===== src/rtl/uart_rx_cfg.sv =====
// uart_rx_cfg: runtime-configurable UART receiver.
// Oversampled by rx_clk with a per-frame prescale, 5..DATA_WIDTH data bits,
// optional parity, one or two stop bits, 3-sample majority voting, break
// detection and a valid/ready output register with overrun reporting.
module uart_rx_cfg #(
    parameter int unsigned DATA_WIDTH     = 9,
    parameter int unsigned PRESCALE_WIDTH = 6,
    parameter int unsigned LEN_WIDTH      = 4
) (
    input  logic                      rx_clk,
    input  logic                      rst_n,
    input  logic                      rx_in,
    input  logic [PRESCALE_WIDTH-1:0] prescale,
    input  logic [LEN_WIDTH-1:0]      data_len,
    input  logic                      parity_enable,
    input  logic                      parity_type,
    input  logic                      two_stop,
    input  logic                      data_ready,
    output logic [DATA_WIDTH-1:0]     p_data,
    output logic                      data_valid,
    output logic                      parity_error,
    output logic                      stop_error,
    output logic                      break_det,
    output logic                      overrun
);

    typedef enum logic [2:0] {
        IDLE,
        START,
        DATA,
        PARITY,
        STOP,
        WAIT_HIGH
    } state_t;

    localparam logic [PRESCALE_WIDTH-1:0] PRESCALE_MIN = PRESCALE_WIDTH'(8);
    localparam logic [PRESCALE_WIDTH-1:0] P_ONE        = PRESCALE_WIDTH'(1);
    localparam logic [PRESCALE_WIDTH-1:0] P_TWO        = PRESCALE_WIDTH'(2);
    localparam logic [LEN_WIDTH-1:0]      LEN_MIN      = LEN_WIDTH'(5);
    localparam logic [LEN_WIDTH-1:0]      LEN_MAX      = LEN_WIDTH'(DATA_WIDTH);
    localparam logic [LEN_WIDTH-1:0]      L_ONE        = LEN_WIDTH'(1);

    state_t state;
    state_t state_next;

    // Sanitised live configuration and the copy frozen for the current frame
    logic [PRESCALE_WIDTH-1:0] prescale_sane;
    logic [LEN_WIDTH-1:0]      len_sane;
    logic [PRESCALE_WIDTH-1:0] cfg_prescale;
    logic [LEN_WIDTH-1:0]      cfg_len;
    logic                      cfg_parity_enable;
    logic                      cfg_parity_type;
    logic                      cfg_two_stop;

    // Bit timing
    logic [PRESCALE_WIDTH-1:0] edge_cnt;
    logic [PRESCALE_WIDTH-1:0] half_bit;
    logic [PRESCALE_WIDTH-1:0] sample_lo;
    logic [PRESCALE_WIDTH-1:0] sample_hi;
    logic [PRESCALE_WIDTH-1:0] done_point;
    logic [PRESCALE_WIDTH-1:0] last_edge;
    logic [LEN_WIDTH-1:0]      bit_cnt;

    // Sampling and frame contents
    logic [2:0]            samples;
    logic                  majority;
    logic [DATA_WIDTH-1:0] shift_data;
    logic                  parity_bit;
    logic                  stop_err_acc;
    logic                  stop_idx;

    // Control strobes
    logic in_frame;
    logic sample_now;
    logic bit_end;
    logic at_done;
    logic last_stop;
    logic start_det;
    logic frame_done;
    logic final_stop_err;
    logic final_parity_err;
    logic final_break;
    logic load;

    // Clamp prescale to an even value >= 8 and data length to 5..DATA_WIDTH
    always_comb begin
        if (prescale < PRESCALE_MIN) begin
            prescale_sane = PRESCALE_MIN;
        end else begin
            prescale_sane = {prescale[PRESCALE_WIDTH-1:1], 1'b0};
        end

        if (data_len < LEN_MIN) begin
            len_sane = LEN_MIN;
        end else if (data_len > LEN_MAX) begin
            len_sane = LEN_MAX;
        end else begin
            len_sane = data_len;
        end
    end

    // Sample points, bit boundary and majority vote derived from the frozen prescale
    always_comb begin
        half_bit   = cfg_prescale >> 1;
        sample_lo  = half_bit - P_ONE;
        sample_hi  = half_bit + P_ONE;
        done_point = half_bit + P_TWO;
        last_edge  = cfg_prescale - P_ONE;

        in_frame   = (state == START) || (state == DATA) ||
                     (state == PARITY) || (state == STOP);
        sample_now = in_frame && (edge_cnt >= sample_lo) && (edge_cnt <= sample_hi);
        bit_end    = (edge_cnt == last_edge);
        at_done    = (edge_cnt == done_point);
        last_stop  = (stop_idx == cfg_two_stop);

        majority   = (samples[0] & samples[1]) |
                     (samples[0] & samples[2]) |
                     (samples[1] & samples[2]);

        final_stop_err   = stop_err_acc | ~majority;
        final_parity_err = cfg_parity_enable &
                           (((^shift_data) ^ parity_bit) != cfg_parity_type);
        final_break      = (shift_data == '0) &
                           ~(cfg_parity_enable & parity_bit) &
                           final_stop_err;
    end

    // State register
    always_ff @(posedge rx_clk or negedge rst_n) begin
        if (!rst_n) begin
            state <= IDLE;
        end else begin
            state <= state_next;
        end
    end

    // Next-state logic and frame strobes
    always_comb begin
        state_next = state;
        start_det  = 1'b0;
        frame_done = 1'b0;

        case (state)
            IDLE: begin
                if (!rx_in) begin
                    start_det  = 1'b1;
                    state_next = START;
                end
            end
            START: begin
                if (bit_end) begin
                    state_next = majority ? IDLE : DATA;
                end
            end
            DATA: begin
                if (bit_end && (bit_cnt == cfg_len - L_ONE)) begin
                    state_next = cfg_parity_enable ? PARITY : STOP;
                end
            end
            PARITY: begin
                if (bit_end) begin
                    state_next = STOP;
                end
            end
            STOP: begin
                // The last stop bit finishes early, just after its samples, so a
                // start edge arriving slightly early is still caught in IDLE.
                if (last_stop && at_done) begin
                    frame_done = 1'b1;
                    state_next = final_stop_err ? WAIT_HIGH : IDLE;
                end
            end
            WAIT_HIGH: begin
                if (rx_in) begin
                    state_next = IDLE;
                end
            end
            default: begin
                state_next = IDLE;
            end
        endcase
    end

    // Per-frame datapath: config capture, bit timing, sampling and bit collection
    always_ff @(posedge rx_clk or negedge rst_n) begin
        if (!rst_n) begin
            cfg_prescale      <= '0;
            cfg_len           <= '0;
            cfg_parity_enable <= 1'b0;
            cfg_parity_type   <= 1'b0;
            cfg_two_stop      <= 1'b0;
            edge_cnt          <= '0;
            bit_cnt           <= '0;
            samples           <= '0;
            shift_data        <= '0;
            parity_bit        <= 1'b0;
            stop_err_acc      <= 1'b0;
            stop_idx          <= 1'b0;
        end else if (start_det) begin
            cfg_prescale      <= prescale_sane;
            cfg_len           <= len_sane;
            cfg_parity_enable <= parity_enable;
            cfg_parity_type   <= parity_type;
            cfg_two_stop      <= two_stop;
            edge_cnt          <= '0;
            bit_cnt           <= '0;
            samples           <= '0;
            shift_data        <= '0;
            parity_bit        <= 1'b0;
            stop_err_acc      <= 1'b0;
            stop_idx          <= 1'b0;
        end else if (in_frame) begin
            edge_cnt <= bit_end ? '0 : edge_cnt + P_ONE;
            if (sample_now) begin
                samples <= {samples[1:0], rx_in};
            end
            if (bit_end) begin
                case (state)
                    DATA: begin
                        for (int unsigned i = 0; i < DATA_WIDTH; i++) begin
                            if (i == 32'(bit_cnt)) begin
                                shift_data[i] <= majority;
                            end
                        end
                        bit_cnt <= bit_cnt + L_ONE;
                    end
                    PARITY: begin
                        parity_bit <= majority;
                    end
                    STOP: begin
                        // Only the first of two stop bits reaches its full bit time
                        stop_err_acc <= stop_err_acc | ~majority;
                        stop_idx     <= 1'b1;
                    end
                    default: begin
                    end
                endcase
            end
        end else begin
            edge_cnt <= '0;
        end
    end

    assign load = frame_done && (!data_valid || data_ready);

    // Output register: load on frame complete if free, otherwise flag overrun
    always_ff @(posedge rx_clk or negedge rst_n) begin
        if (!rst_n) begin
            p_data       <= '0;
            data_valid   <= 1'b0;
            parity_error <= 1'b0;
            stop_error   <= 1'b0;
            break_det    <= 1'b0;
            overrun      <= 1'b0;
        end else begin
            overrun <= 1'b0;
            if (load) begin
                p_data       <= shift_data;
                parity_error <= final_parity_err;
                stop_error   <= final_stop_err;
                break_det    <= final_break;
                data_valid   <= 1'b1;
            end else begin
                if (frame_done) begin
                    overrun <= 1'b1;
                end
                if (data_valid && data_ready) begin
                    data_valid <= 1'b0;
                end
            end
        end
    end

endmodule

===== config.mk =====
export PLATFORM = asap7
export DESIGN_NAME = uart_rx_cfg
export DESIGN_NICKNAME = d
export VERILOG_FILES = /design/src/rtl/uart_rx_cfg.sv
export SDC_FILE = /design/constraint.sdc
export NUM_CORES = 1
export LEC_CHECK = 0
export ABC_CLOCK_PERIOD_IN_PS = 400
export BUFFER_PORTS_ARGS = -buffer_cell BUFx4_ASAP7_75t_R
export CORE_MARGIN = 2
export CORE_UTILIZATION = 40
export CORNER = TC
export CTS_BUF_LIST = BUFx8_ASAP7_75t_R
export DETAILED_ROUTE_END_ITERATION = 6
export GPL_ROUTABILITY_DRIVEN = 0
export PLACE_DENSITY = 0.69
export SETUP_SLACK_MARGIN = 40.0
export SLEW_MARGIN = 40
export SYNTH_ARGS = -nofsm -noshare
export SYNTH_HDL_FRONTEND = slang
export SYNTH_SLANG_ARGS = --single-unit
export TNS_END_PERCENT = 10

===== constraint.sdc =====
# times in ps, capacitances in fF
create_clock -name rx_clk -period 400 [get_ports rx_clk]
set_clock_uncertainty 20 [all_clocks]
set_input_delay 60 -clock rx_clk [delete_from_list [all_inputs] [get_ports rx_clk]]
set_output_delay 60 -clock rx_clk [all_outputs]
set_load 2 [all_outputs]

Yosys cells after proc, flatten, opt, wreduce, memory -nomap -nowiden:

Cells that the tools add are included.

* register bits: 55

* add/subtract/negate cells: 7
* magnitude comparators: 5
* eq/ne operators: 24
* multiplexer cells: 56
* bitwise logic cells: 13
* reduce and logical (&&, ||, !) cells: 45

Operators by type and width (count)
* two-way mux 9 bit: 4
* AND reduction 4 bit: 9
* two-way mux 3 bit: 11
* nonzero test 2 bit: 16
* two-way mux 1 bit: 29
* two-way mux 4 bit: 6
* two-way mux 6 bit: 4
* one-hot mux 3 bit (6 select lines): 1
* equality test 3 x 4 -> 1 bit (first input constant): 4
* equality test 6 bit: 2
* logical NOT 9 bit: 1
* AND reduction 3 bit: 3
* XOR reduction 9 bit: 1
* equality test 2 x 4 -> 1 bit (first input constant): 2
* != test 2 bit (second input constant): 4
* bitwise AND 1 bit: 7
* adder 5 x 1 -> 6 bit (second input constant): 1
* adder 5 x 2 -> 6 bit (second input constant): 1
* adder 6 x 1 -> 6 bit (second input constant): 1
* equality test 3 x 2 -> 1 bit (second input constant): 2
* equality test 3 bit (second input constant): 2
* greater-or-equal comparator 6 bit: 1
* <= comparator 6 bit: 1
* logical AND 1 bit: 6
* other kinds (24): 31

Longest topological paths before layout:

* depth in word-level cells: 9
* mapped depth: 10
* gate-level depth less buffers: 7

Worst setup path after synthesis:

No wires, ideal clock.

* path type: register to register
* start point: register cfg_prescale[3]
* end point: register break_det
* setup time: 19.1 ps
* arrival: 324.5 ps
* path slack: 36.5 ps
* stages on the path, launching flop included: 10
* buffers on the path: 2
* period minus slack after synthesis: 363.5 ps
* path through: DFFASRHQNx1 BUFx2 OR2x2 XNOR2x2 AND5x1 OA21x2 OA211x2 BUFx3 AND3x1 AO21x1

* word-level cells in the longest chain between the ends: 6

RTL lines
* start, declared: line 49 `logic [PRESCALE_WIDTH-1:0] cfg_prescale;`
* start signal, assigned: line 201 `cfg_prescale <= prescale_sane;`
* adder 5 x 2 -> 6 bit: line 107 `done_point = half_bit + P_TWO;`
* equality test 6 bit: line 114 `at_done = (edge_cnt == done_point);`
* logical AND 1 bit: line 169 `if (last_stop && at_done) begin`
* two-way mux 1 bit: line 169
* two-way mux 1 bit: line 144 `case (state)`
* logical AND 1 bit: line 245 `assign load = frame_done && (!data_valid || data_ready);`
* end signal, assigned: line 262 `break_det <= final_break;`
* end, declared: line 23 `output logic break_det,`

No other way between the ends.
A chain may end at the register's enable or synchronous reset.

Final worst setup path:

* start point: register cfg_prescale[2]
* end point: register shift_data[8]

* word-level cells in the longest chain between the ends: 4

RTL lines
* subtractor 6 x 1 -> 6 bit: line 108 `last_edge = cfg_prescale - P_ONE;`
* equality test 6 bit: line 113 `bit_end = (edge_cnt == last_edge);`
* nonzero test 2 bit (no source line)
* AND reduction 4 bit (no source line)
* end signal, assigned by index: line 223 `shift_data[i] <= majority;`
* end, declared: line 67 `logic [DATA_WIDTH-1:0] shift_data;`

No other way between the ends.

==> out/summary.txt <==
Outcome - finished, final reports clean
Final ANT Viol Nets - 0
Post-cts hold buffer count - 0
Final hold vios - 0
Die Width - 15.4 um
CP arrival - 380 ps
Largest net degree at the start of global routing - 55
Post-Syn Area - 51.8 um^2
Cell chosen for the clock root - BUFx8
Worst-path clk slew - 22 ps
Tot GR Track Use - 4.82%
DR WL/cell - 1.72 um
Detailed Place HPWL - 684 um
Yosys top cell area share - 39.5%
Die area - 236 um^2
Clock Sinks - 54
Initial DRC Count - 140
Worst R2R Path Depth - 7
Worst path cell trace - AND4x2 -> XNOR2x1 -> XNOR2x1 -> OA211x2 -> AND2x4 -> AND5x1 -> OA211x2
Drt drc - 0
# IOs - 31
Mapped Avg Cell Area - 0.140 um^2
CTS H-Tree Depth - 2
Placed Area - 58.4 um^2
TritonCTS buffer count - 5
FMAX - 2.73 GHz
Mapped Cells - 370
Clock Latency Late Sink - 53 ps
First-pass detailed-route iteration total - 4
Final Instance Area - 60.4 um^2
Die H - 15.4 um
Fraction of layout cells with a size suffix above 1 - 33.0%
Via count - 3502
Crit path largest cell delay - 83 ps
Final worst-path cycle share - 91.5%
Crit Path Class - flop to flop
Ys Warns - 1
TritonCTS clock tree - done
Vias per cell - 6.53
Grt ovf - 0
Endpoint class of the critical path - flop
Port Buffers - 29
Post-synthesis sequential area ratio - 39.5%
Synth area leaders - DFFASRHQNx1, XNOR2x2, NAND2x1
RSZ-0062 raised after global routing - yes
Worst VDD drop - 3.75 mV
CP max stage cell - DFFASRHQNx1
Crit Path Max Fanout - 6
# diodes - 0
Worst path required time - 414 ps
Slew @ Worst Pin - 148 ps
Primary FF master, synth - DFFASRHQNx1
Starting Density - 41.4%
Total Nets Final - 470
Post-synth cell types - 38
Setup violators final - 0
Final setup TNS - 0 ps
FFs w/ async S/R, synth - 100%
Number of placement rows - 41
First-pass GRT wire length - 1500 um
Cell leakage power - 47.5 nW
Vias in the first global route - 3143
Fill cells - 637
Post-Route WL - 923 um
CP Launch Type - flop
Core area - 125 um^2
Max Slew Vio Count - 0
Tightest Hold Check Type - primary input to async pin
Seq cells post-synth - 54
Pwr dens - 12100 nW/um^2
Layout area overhead - 16.7%
Slew margin rel. - 53.8%
Clock tree buffer depth - 2
Period minus WS final - 366 ps
Cell accounting for the most synthesized area - DFFASRHQNx1
Max-Cap Viols - 0
Most frequent cells in the layout - DFFASRHQNx1, TIEHIx1, INVx1
## path summary, 6_finish.rpt
path / startpoint / end / slack [ps]
max in group asynchronous: rst_n / edge_cnt[0]$_DFF_PN0_ / 316
max: cfg_prescale[2]$_DFFE_PN0P_ / shift_data[8]$_DFFE_PN0P_ / 34
min in group rx_clk: parity_type / cfg_parity_type$_DFFE_PN0P_ / 12
max reg2reg: cfg_prescale[2]$_DFFE_PN0P_ / shift_data[8]$_DFFE_PN0P_ / 34
min reg2reg: stop_error$_DFFE_PN0P_ / stop_error$_DFFE_PN0P_ / 37
min: rst_n / data_valid$_DFFE_PN0P_ / 9
## critical path: cells and delay by family (launching register included)
family,cells,cell delay (ps)
xor gates and xnor gates,2,54
DFF,1,83
AOI/OAI and AO/OA,2,69
and+or+nand+nor,3,118
## sequential cells by signal, summed over array words and instances (netlist names), 3 cells and up
| signal | flops |
|---|---|
| bit_cnt | 4 |
| shift_data | 9 |
| edge_cnt | 6 |
| samples | 3 |
| state | 3 |
| p_data | 9 |
| cfg_prescale | 5 |
| cfg_len | 4 |
## repair_timing
action,4_1_cts,5_1_grt
gates cloned,1,0
endpoints found under the setup margin,16,30
pin swaps,5,2
gates resized for setup,6,0
setup buffers,4,2
## cell usage after synthesis, types with 2 or more instances
cell         instances
XNOR2x2             28
XOR2x2               6
OR2x2                7
BUFx6f               4
NOR2x1              13
BUFx3                3
NAND3x1              2
OR4x1                5
AO32x1               2
OAI21x1              7
AO221x1              3
AND4x1               7
OR5x1                4
OA211x2             10
AOI21x1              4
AO222x2              2
AOI211x1             4
BUFx2               17
OR3x1               15
AND3x1              23
AND2x2              17
AO22x1               3
DFFASRHQNx1         54
INVx1               41
AND5x1               7
OA21x2              19
AO21x1              24
XNOR2x1              2
NAND2x1             28
## cell families (layout without fill, tap and decap cells)
| family | after synthesis | in the layout | share of synthesized area, % |
|---|---|---|---|
| buffers and inverters | 65 | 96 | 7.49 |
| AND/OR/NAND/NOR | 131 | 131 | 23.7 |
| AO/OA/AOI/OAI | 82 | 82 | 17.7 |
| flip-flops | 54 | 54 | 39.5 |
| adder cells (fa/ha/maj) | 1 | 1 | 0.253 |
| XOR/XNOR | 36 | 36 | 11.2 |
| other | 1 | 54 | 0.0845 |
## cell type report
type | instances | area [um^2] | area share [%]
clock inverters | 3 | 0.350 | 0.579
repair buffers | 47 | 4.71 | 7.80
well taps | 82 | 2.39 | 3.96
clock buffers | 5 | 0.875 | 1.45
tie cells | 54 | 2.36 | 3.91
inverters | 41 | 1.81 | 2.99
flip-flops and latches | 54 | 20.5 | 33.9
multi-input cells | 250 | 27.4 | 45.4
## layer usage
metal  wire length [um]  part of all wire [%]  track usage, %  vias to the layer above
M7                    0                     0               0                        -
M1                    -                     -               -                     1373
M4                   88                   9.5            1.59                       24
M5                   25                   2.7            1.54                        0
M2                  370                    40            11.0                     1947
M6                    0                     0               0                        0
M3                  438                    47            9.41                      158
## stage by stage
stage                     power, W  util (%)  instances  hold WS, ps  worst slack (ps)
after floorplan           0.000579         -        423         18.8              39.3
after global routing      0.000762      48.3        536         9.86              25.9
after detailed placement  0.000619      46.7        521         38.4              29.8
final                     0.000733      48.3        536         9.07              34.0
after global placement    0.000611      46.7        521         38.4              31.0
after CTS                 0.000734      48.2        534         12.2              35.0
## where the power goes
group / internal, W / total (W) / leakage (nW) / switching [W]
Clock: 0.0000485 / 0.000109 / 1.65 / 0.0000605
Sequential: 0.000169 / 0.000215 / 8.37 / 0.0000468
Combinational: 0.000229 / 0.000408 / 37.5 / 0.000180
Power figures use the tool's default switching activity.
